--- src/rtl/modadd_pkg.sv ---
// Shared types and constants for the modular add/sub stream front-end.
// Request payload, FSM state encoding and the operand range check.
package modadd_pkg;

  localparam int OPW         = 4;
  localparam int MODULUS_DEF = 15;

  typedef enum logic [1:0] {
    IDLE,
    SETTLE,
    RESP
  } state_t;

  typedef struct packed {
    logic           s;
    logic [OPW-1:0] x;
    logic [OPW-1:0] y;
  } req_t;

  function automatic logic op_out_of_range(input logic [OPW-1:0] v, input int modulus);
    return int'(v) >= modulus;
  endfunction

endpackage

--- src/rtl/modadd_req_fifo.sv ---
// Request FIFO for the modular add/sub front-end.
// Head entry is presented combinationally on rdata; full/empty come from the registered count.
module modadd_req_fifo
  import modadd_pkg::*;
#(
  parameter int DEPTH = 4
) (
  input  logic                   clk,
  input  logic                   rst_n,
  input  logic                   push,
  input  logic                   pop,
  input  req_t                   wdata,
  output req_t                   rdata,
  output logic                   full,
  output logic                   empty,
  output logic [$clog2(DEPTH):0] level
);

  localparam int AW = $clog2(DEPTH);

  req_t          mem [DEPTH];
  logic [AW-1:0] wr_ptr;
  logic [AW-1:0] rd_ptr;
  logic [AW:0]   count;
  logic          do_push;
  logic          do_pop;

  assign full    = (count == (AW+1)'(DEPTH));
  assign empty   = (count == '0);
  assign level   = count;
  assign rdata   = mem[rd_ptr];
  assign do_push = push && !full;
  assign do_pop  = pop && !empty;

  always_ff @(posedge clk) begin
    if (!rst_n) begin
      wr_ptr <= '0;
      rd_ptr <= '0;
      count  <= '0;
    end else begin
      if (do_push) wr_ptr <= wr_ptr + AW'(1);
      if (do_pop)  rd_ptr <= rd_ptr + AW'(1);
      case ({do_push, do_pop})
        2'b10:   count <= count + (AW+1)'(1);
        2'b01:   count <= count - (AW+1)'(1);
        default: count <= count;
      endcase
    end
  end

  // Storage needs no reset: stale entries are unreachable once the pointers clear.
  always_ff @(posedge clk) begin
    if (do_push) mem[wr_ptr] <= wdata;
  end

endmodule

--- src/rtl/modadd_stream_ctrl.sv ---
// Stream front-end for the combinational modular adder/subtractor core.
// Queues requests, drives the core from registers, waits one settle cycle, captures z.
//
//   state  | meaning
//   IDLE   | no request in flight; pops as soon as the FIFO holds an entry
//   SETTLE | core operands loaded, core output settling for one cycle
//   RESP   | result held on out_* until the consumer accepts it
module modadd_stream_ctrl
  import modadd_pkg::*;
#(
  parameter int MODULUS = MODULUS_DEF,
  parameter int DEPTH   = 4
) (
  input  logic                   clk,
  input  logic                   rst_n,
  input  logic                   in_valid,
  output logic                   in_ready,
  input  logic                   in_s,
  input  logic [OPW-1:0]         in_x,
  input  logic [OPW-1:0]         in_y,
  output logic                   core_s,
  output logic [OPW-1:0]         core_x,
  output logic [OPW-1:0]         core_y,
  input  logic [OPW-1:0]         core_z,
  output logic                   out_valid,
  input  logic                   out_ready,
  output logic [OPW-1:0]         out_z,
  output logic                   out_err,
  output logic [$clog2(DEPTH):0] fifo_level
);

  state_t state;
  state_t state_nxt;
  req_t   wr_req;
  req_t   head;
  logic   fifo_full;
  logic   fifo_empty;
  logic   fifo_push;
  logic   fifo_pop;
  logic   capture;
  logic   resp_done;
  logic   range_err;

  assign wr_req    = '{s: in_s, x: in_x, y: in_y};
  assign in_ready  = !fifo_full;
  assign fifo_push = in_valid && in_ready;

  modadd_req_fifo #(
    .DEPTH (DEPTH)
  ) u_req_fifo (
    .clk   (clk),
    .rst_n (rst_n),
    .push  (fifo_push),
    .pop   (fifo_pop),
    .wdata (wr_req),
    .rdata (head),
    .full  (fifo_full),
    .empty (fifo_empty),
    .level (fifo_level)
  );

  always_ff @(posedge clk) begin
    if (!rst_n) state <= IDLE;
    else        state <= state_nxt;
  end

  always_comb begin
    state_nxt = state;
    fifo_pop  = 1'b0;
    capture   = 1'b0;
    resp_done = 1'b0;
    case (state)
      IDLE: begin
        if (!fifo_empty) begin
          fifo_pop  = 1'b1;
          state_nxt = SETTLE;
        end
      end
      SETTLE: begin
        capture   = 1'b1;
        state_nxt = RESP;
      end
      RESP: begin
        if (out_ready) begin
          resp_done = 1'b1;
          if (!fifo_empty) begin
            fifo_pop  = 1'b1;
            state_nxt = SETTLE;
          end else begin
            state_nxt = IDLE;
          end
        end
      end
      default: state_nxt = IDLE;
    endcase
  end

  // Core operands move only at pop edges, so they are stable across SETTLE and RESP.
  always_ff @(posedge clk) begin
    if (!rst_n) begin
      core_s    <= 1'b0;
      core_x    <= '0;
      core_y    <= '0;
      range_err <= 1'b0;
      out_valid <= 1'b0;
      out_z     <= '0;
      out_err   <= 1'b0;
    end else begin
      if (fifo_pop) begin
        core_s    <= head.s;
        core_x    <= head.x;
        core_y    <= head.y;
        range_err <= op_out_of_range(head.x, MODULUS) || op_out_of_range(head.y, MODULUS);
      end
      if (capture) begin
        out_valid <= 1'b1;
        out_z     <= range_err ? '0 : core_z;
        out_err   <= range_err;
      end else if (resp_done) begin
        out_valid <= 1'b0;
      end
    end
  end

endmodule
--- config.mk ---
export PLATFORM = ihp-sg13g2
export DESIGN_NAME = modadd_stream_ctrl
export DESIGN_NICKNAME = d
export VERILOG_FILES = /design/src/rtl/modadd_pkg.sv /design/src/rtl/modadd_req_fifo.sv /design/src/rtl/modadd_stream_ctrl.sv
export SDC_FILE = /design/constraint.sdc
export NUM_CORES = 1
export LEC_CHECK = 0
export BUFFER_PORTS_ARGS = -buffer_cell sg13g2_buf_4
export CORE_MARGIN = 20
export CORE_UTILIZATION = 28
export DETAILED_ROUTE_END_ITERATION = 7
export GPL_ROUTABILITY_DRIVEN = 0
export GPL_TIMING_DRIVEN = 0
export SLEW_MARGIN = 20
export SYNTH_ARGS = -nofsm -noshare
export SYNTH_HDL_FRONTEND = slang
export SYNTH_SLANG_ARGS = --single-unit
--- constraint.sdc ---
create_clock -name clk -period 1.9 [get_ports clk]
set_clock_uncertainty 0.15 [all_clocks]
set_input_delay 0.19 -clock clk [delete_from_list [all_inputs] [get_ports clk]]
set_output_delay 0.19 -clock clk [all_outputs]
set_load 0.01 [all_outputs]
==> results of run 1 <==
[cells in the final DEF (no fill, tap or decap), types with 3 or more instances in the layout]
master          n
dfrbpq_1       63
tiehi          63
buf_4          38
mux2_1         37
buf_8          19
a21oi_1        17
dlygate4sd3_1  16
buf_1          14
nand2_1        13
nand2b_1       13
inv_1          10
mux4_1          9
nor2_1          9
nor3_1          5
nand3_1         5
buf_2           3
o21ai_1         3
[Yosys cell counts]
| cell | number |
|---|---|
| a21o_1 | 1 |
| a21oi_1 | 17 |
| a21oi_2 | 1 |
| a221oi_1 | 2 |
| and2_1 | 2 |
| buf_1 | 3 |
| buf_2 | 3 |
| buf_4 | 2 |
| buf_8 | 3 |
| dfrbpq_1 | 63 |
| inv_1 | 9 |
| mux2_1 | 37 |
| mux4_1 | 9 |
| nand2_1 | 13 |
| nand2_2 | 1 |
| nand2b_1 | 13 |
| nand3_1 | 5 |
| nand3b_1 | 1 |
| nand4_1 | 2 |
| nor2_1 | 9 |
| nor2_2 | 2 |
| nor2b_1 | 2 |
| nor3_1 | 5 |
| nor3_2 | 1 |
| o21ai_1 | 3 |
| or2_1 | 2 |
| or4_1 | 1 |
| tiehi | 1 |
| xnor2_1 | 2 |
| xor2_1 | 2 |
[how the worst min path moves through the flow]
stage                                start  cells past startpoint                endpoint
finish              core_y[1]$_SDFFE_PN0P_                      2  core_y[1]$_SDFFE_PN0P_
global route         out_z[1]$_SDFFE_PN0P_                      2   out_z[1]$_SDFFE_PN0P_
CTS                 core_x[2]$_SDFFE_PN0P_                      2  core_x[2]$_SDFFE_PN0P_
detailed placement  core_x[2]$_SDFFE_PN0P_                      2  core_x[2]$_SDFFE_PN0P_
global placement    out_valid$_SDFFE_PN0P_                      2  out_valid$_SDFFE_PN0P_
floorplan                        out_ready                      1  out_valid$_SDFFE_PN0P_
[worst register-to-register path, stage by stage (launching register included)]
cell and delay, ps:
dfrbpq_1 270, nor2_2 90, a21oi_2 170, nand2b_1 130
nor2_2 90, buf_8 90, buf_1 240, mux2_1 220
[logic make-up after synthesis]
| logic type | after synthesis |
|---|---|
| and+or+nand+nor | 59 |
| AOI/OAI and AO/OA | 24 |
| other | 1 |
| buffers and inverters | 20 |
| muxes | 46 |
| xor gates and xnor gates | 4 |
| DFF | 63 |
[state kept, by name, summed over array words and instances (netlist names), named ones only]
name and cells:
u_req_fifo.mem 36, range_err 1, out_valid 1, core_x 4
core_s 1, u_req_fifo.rd_ptr 2, u_req_fifo.level 3, out_z 4
u_req_fifo.wr_ptr 2, out_err 1, core_y 4, state 2
[repair_timing]
action | 4_1_cts | 5_1_grt
hold buffers | 16 | 0
setup buffers | 0 | 0
resized for setup | 0 | 0
endpoints found under the hold margin | 47 | 0
[report_power, final]
part	internal (mW)	total, mW	switching (mW)
combinational	0.522	0.877	0.355
sequential	2.25	2.39	0.135
clock	0.635	0.993	0.358
total	3.41	4.26	0.848
[stage by stage]
stage	cell area [um^2]	std cells	util [%]
2_1_floorplan	5570	279	-
3_3_place_gp	6080	314	34.1
3_5_place_dp	6160	325	34.5
4_1_cts	6820	359	38.2
5_1_grt	6820	359	38.2
6_report	6820	359	38.2
[final cells by class]
type | count | area [um^2]
Sequential cell | 63 | 3090
Timing Repair Buffer | 62 | 849
Multi-Input combinational cell | 133 | 1830
Buffer | 11 | 149
Clock buffer | 17 | 392
Clock inverter | 1 | 5.44
Inverter | 9 | 49.0
Tie cell | 63 | 457
Fill cell | 1107 | 11000
[metal layers]
layer / vias to the layer above / track usage [%] / routed length [um]
Metal3: 8 / 7.19 / 4100
Metal5: - / 0 / 0
Metal4: 0 / 0 / 17
Metal1: 1047 / - / -
Metal2: 823 / 9.89 / 4690
==> run metrics, run 1 <==
outcome=finished, violations left; failing checks=max-fanout violations; initial DRC count=54; r2r startpoint=u_req_fifo.level[0]$_SDFFE_PN0P_; core box area=between 15000 and 20000 um^2; H-tree Lvls=4; drt first pass iters=4; Crit path max-delay family=buffers and inverters; worst slew pin tran=about 430 ps; Layout Nets=~380; Setup crit start=u_req_fifo.level[0]$_SDFFE_PN0P_; Final setup viols=0; Clock Latency Late Sink=330 ps; die span in y=roughly 180 um; Slew Limit Fails=0; Clock Tree Buf Depth=2; Worst Hold Class=flop to flop; largest area contributor in the netlist=dfrbpq_1; port bufs=35; multiplexer share of the synthesized area=around 20%; CP max-delay cell=dfrbpq_1; GRT Resource Usage Total=4.20%; worst slack, placed=328 ps; CP Max Fanout=8; Critical path destination=u_req_fifo.mem[0][7]$_DFFE_PP_; clock-pin slew on the worst setup and hold paths=roughly 30 ps; Critical Path Most Common Cell=nor2_2; Stages on worst setup path=7; Vias=roughly 1900; Antenna Cells=0; share of the synthesized area in the top cell type=60.3%; #FFs+latches synth=63; dominant combinational cell family by area after synthesis=multiplexers; Sink Count=between 60 and 70; worst path cell trace=nor2_2 > a21oi_2 > nand2b_1 > nor2_2 > buf_8 > buf_1 > mux2_1; Remaining Overflow, GRT=0; vias in the first global route=2144; sequential-to-total area share from yosys stat=between 60% and 70%; DR WL/cell=between 20 and 25 um; Die Area=approximately 30000 um^2; WL final=8810 um; Power, Total=4.26 mW; CP peak stage delay=roughly 270 ps; Final Hold Vio Count=0; max-fanout violation count=1; Max Fclk=~640 MHz; Leak Pwr=between 700 and 800 nW; CP Launch Type=flop; fin worst setup slack=about 340 ps; post-synthesis simple-gate area fraction=between 10% and 20%; largest net degree at the start of global routing=17; area growth from synthesis to layout=33.1%; DIE WIDTH=roughly 180 um; Worst R2R Path Depth=7; Rows=35; Syn Area/Cell=about 24 um^2; CP Capture Type=flop; compound-cell area share of the yosys netlist=approximately 4.6%; Root Buffer=buf_4; Tmin final=about 1600 ps; well tap count=0; CP Data Arrival Time=between 1500 and 2000 ps; R2R setup slack=340 ps; first-pass GRT wire length=around 14000 um; worst vdd ir=5.66 mV; max_cap viols=0; CP bufs+invs=2; RSZ-0062 raised after global routing=false; post-route ant nets=0; share of layout cells above drive strength 1=between 15 and 20%; xor and xnor fraction of the mapped netlist area=about 1.1%; DRC Markers=0; Synth area leaders=dfrbpq_1 (60%), mux2_1 (13%), mux4_1 (6.7%), a21oi_1 (3.0%), nand2b_1 (2.3%); Setup CP Type=flop to flop; detailed placement HPWL=between 6000 and 7000 um; via-per-instance ratio=roughly 5.2; worst hold margin=157 ps; CTS tree=built; synthesized area=5120 um^2; I/O pins=36; CTS Buf Count=17; Warnings, synthesis=1; pwr/cell area=approximately 620 nW/um^2; setup TNS=0 ps; Initial Util=between 20 and 30%; slew margin rel.=82.9%; Req. time, crit path=approximately 2000 ps; Synth Instances=roughly 220; worst r2r dst=u_req_fifo.mem[0][7]$_DFFE_PP_; final period utilization=82.1%; post-synthesis cell type count=30; initial antenna violation count=0
Power figures use the tool's default switching activity.
==> run 2: changes to the inputs <==
Clock period 1.9 ns to 1.5 ns, I/O delays scaled along.
==> run metrics, run 2 (synthesized netlist as in run 1, its figures left out) <==
Rows=35; largest net degree at the start of global routing=17; clock-pin slew on the worst setup and hold paths=30 ps; max reg flops=36; H-tree Lvls=4; max-fanout violation count=1; Antenna Cells=0; DR WL/cell=24.6 um; CP Max Fanout=8; final period utilization=92.6%; commonest non-fill, non-tap cells in the layout=tiehi (63), dfrbpq_1 (61), buf_4 (38); routed wl Metal3=4120 um; FILL cells=between 1000 and 1500; Final Hold Vio Count=0; Endpoint, Worst Hold=core_y[1]$_SDFFE_PN0P_; area growth from synthesis to layout=33.4%; clock power share=23.3%; share of layout cells above drive strength 1=19.4%; CP Launch Type=flop; Area after DPL=6160 um^2; Routed Metal4 length=around 22 um; detailed placement HPWL=about 6800 um; die span in y=175 um; first-pass GRT wire length=between 10000 and 15000 um; core box area=roughly 18000 um^2; Final Instance Area=6830 um^2; initial DRC count=a little over 60; R2R setup slack=110 ps; CP bufs+invs=2; Crit path max-delay family=simple AND/OR/NAND/NOR gates; Power, Total=roughly 5.4 mW; Leak Pwr=731 nW; Layout Nets=between 300 and 400; Sequential Power Share=between 50% and 60%; CP peak stage delay=about 230 ps; RSZ-0062 raised after global routing=false; Tmin final=1390 ps; worst r2r dst=u_req_fifo.mem[0][7]$_DFFE_PP_; CP Data Arrival Time=~1500 ps; worst path cell trace=nor2_2 > a21oi_2 > nand2b_1 > nor2_2 > buf_8 > buf_2 > mux2_1; Remaining Overflow, GRT=0; r2r startpoint=u_req_fifo.level[0]$_SDFFE_PN0P_; CP max-delay cell=dfrbpq_2; Clock Latency Late Sink=approximately 330 ps; Setup CP Type=flop to flop; Net Sw Power=roughly 1.1 mW; detailed-routing wirelength on Metal2=approximately 4700 um; Worst Min Path Start=core_y[1]$_SDFFE_PN0P_; pwr/cell area=slightly below 800 nW/um^2; port bufs=35; Vias=about 1900; dpl cells=approximately 330; worst slew pin tran=approximately 290 ps; Comb power frac=between 20% and 30%; Stages on worst setup path=7; vias in the first global route=2144; Final setup viols=0; Root Buffer=buf_4; worst vdd ir=between 7 and 8 mV; I/O pins=36; commonest non-fill, non-tap cell in the layout=tiehi; Biggest register=u_req_fifo.mem; outcome=finished, violations left; switching share of total power=approximately a fifth; post-route ant nets=0; WL final=8840 um; Initial Util=between 20 and 30%; Critical Path Most Common Cell=nor2_2; Die Area=a little over 30000 um^2; Layout Cells excl Fill=360; drt first pass iters=4; Slew Limit Fails=0; CTS Buf Count=17; well tap count=0; Sink Count=between 60 and 70; Max Fclk=slightly above 700 MHz; initial antenna violation count=0; failing checks=max-fanout violations; GRT Resource Usage Total=4.20%; Clock Tree Buf Depth=2; via-per-instance ratio=~5.2; DIE WIDTH=175 um; Worst R2R Path Depth=7; Max Used Layer=Metal4; hold path cells=2; CTS tree=built; max_cap viols=0; cell internal pwr=roughly 4.3 mW; Req. time, crit path=~1600 ps; DRC Markers=0; CP Capture Type=flop; Worst Hold Class=flop to flop; slew margin rel.=88.3%
-- run 2: cell types whose count changed in the layout (fill, tap and decap cells not counted) --
cell,change
dfrbpq_2,+2
buf_2,+3
dfrbpq_1,-2
buf_1,-2
-- run 2: what timing repair did --
| action | CTS | global route |
|---|---|---|
| endpoints found under the setup margin | 15 | 23 |
| hold buffers | 16 | 0 |
| hold endpoints to repair | 47 | 0 |
| setup buffers | 0 | 1 |
| gates resized for setup | 3 | 2 |
-- run 2: routing by layer --
layer,vias to the layer above,track usage (%)
Metal2,817,9.89
Metal3,8,7.19
Metal1,1048,-
Metal4,0,0
Metal5,-,0
-- run 2: area by class of cell --
cell class              count  area, um^2  share of cell area, %
plain buffers              11         149                   2.18
clock buffers              17         392                   5.73
clock inverters             1        5.44                 0.0796
inverters                   9        49.0                  0.717
multi-input cells         133        1830                   26.8
flip-flops and latches     63        3090                   45.2
tie cells                  63         457                   6.69
repair buffers             63         862                   12.6
-- run 2: power groups by stage --
stage               Clock [mW]  Combinational, mW  Sequential (mW)
global placement             0               1.04             3.04
detailed placement           0               1.10             3.05
floorplan                    0              0.715             3.02
finish                    1.26               1.11             3.03
CTS                       1.29               1.14             3.04
global route              1.35               1.23             3.07
-- run 2: through the flow --
stage / hold slack (ps) / setup TNS [ps] / worst slack (ps) / util [%]
3_5_place_dp: 151 / -564 / -72.0 / 34.5
6_report: 157 / 0 / 111 / 38.3
4_1_cts: 162 / 0 / 28.9 / 38.2
2_1_floorplan: 83.5 / 0 / 348 / -
3_3_place_gp: 146 / 0 / 242 / 34.1
5_1_grt: 178 / 0 / 6.41 / 38.3
-- run 2: worst max path at each step --
stage                                                start                             end  slack [ps]
final                     u_req_fifo.level[0]$_SDFFE_PN0P_  u_req_fifo.mem[0][7]$_DFFE_PP_         110
after global placement    u_req_fifo.level[0]$_SDFFE_PN0P_  u_req_fifo.mem[0][8]$_DFFE_PP_         240
after global routing      u_req_fifo.level[0]$_SDFFE_PN0P_  u_req_fifo.mem[0][7]$_DFFE_PP_           6
after floorplan           u_req_fifo.level[0]$_SDFFE_PN0P_  u_req_fifo.mem[0][0]$_DFFE_PP_         350
after detailed placement  u_req_fifo.level[0]$_SDFFE_PN0P_  u_req_fifo.mem[0][7]$_DFFE_PP_         -70
after CTS                 u_req_fifo.level[0]$_SDFFE_PN0P_  u_req_fifo.mem[0][7]$_DFFE_PP_          30
-- run 2: worst reg2reg max path, stage delays in order, from the launching register on --
cell	delay, ps
dfrbpq_2	230
nor2_2	70
a21oi_2	160
nand2b_1	130
nor2_2	90
buf_8	90
buf_2	160
mux2_1	200
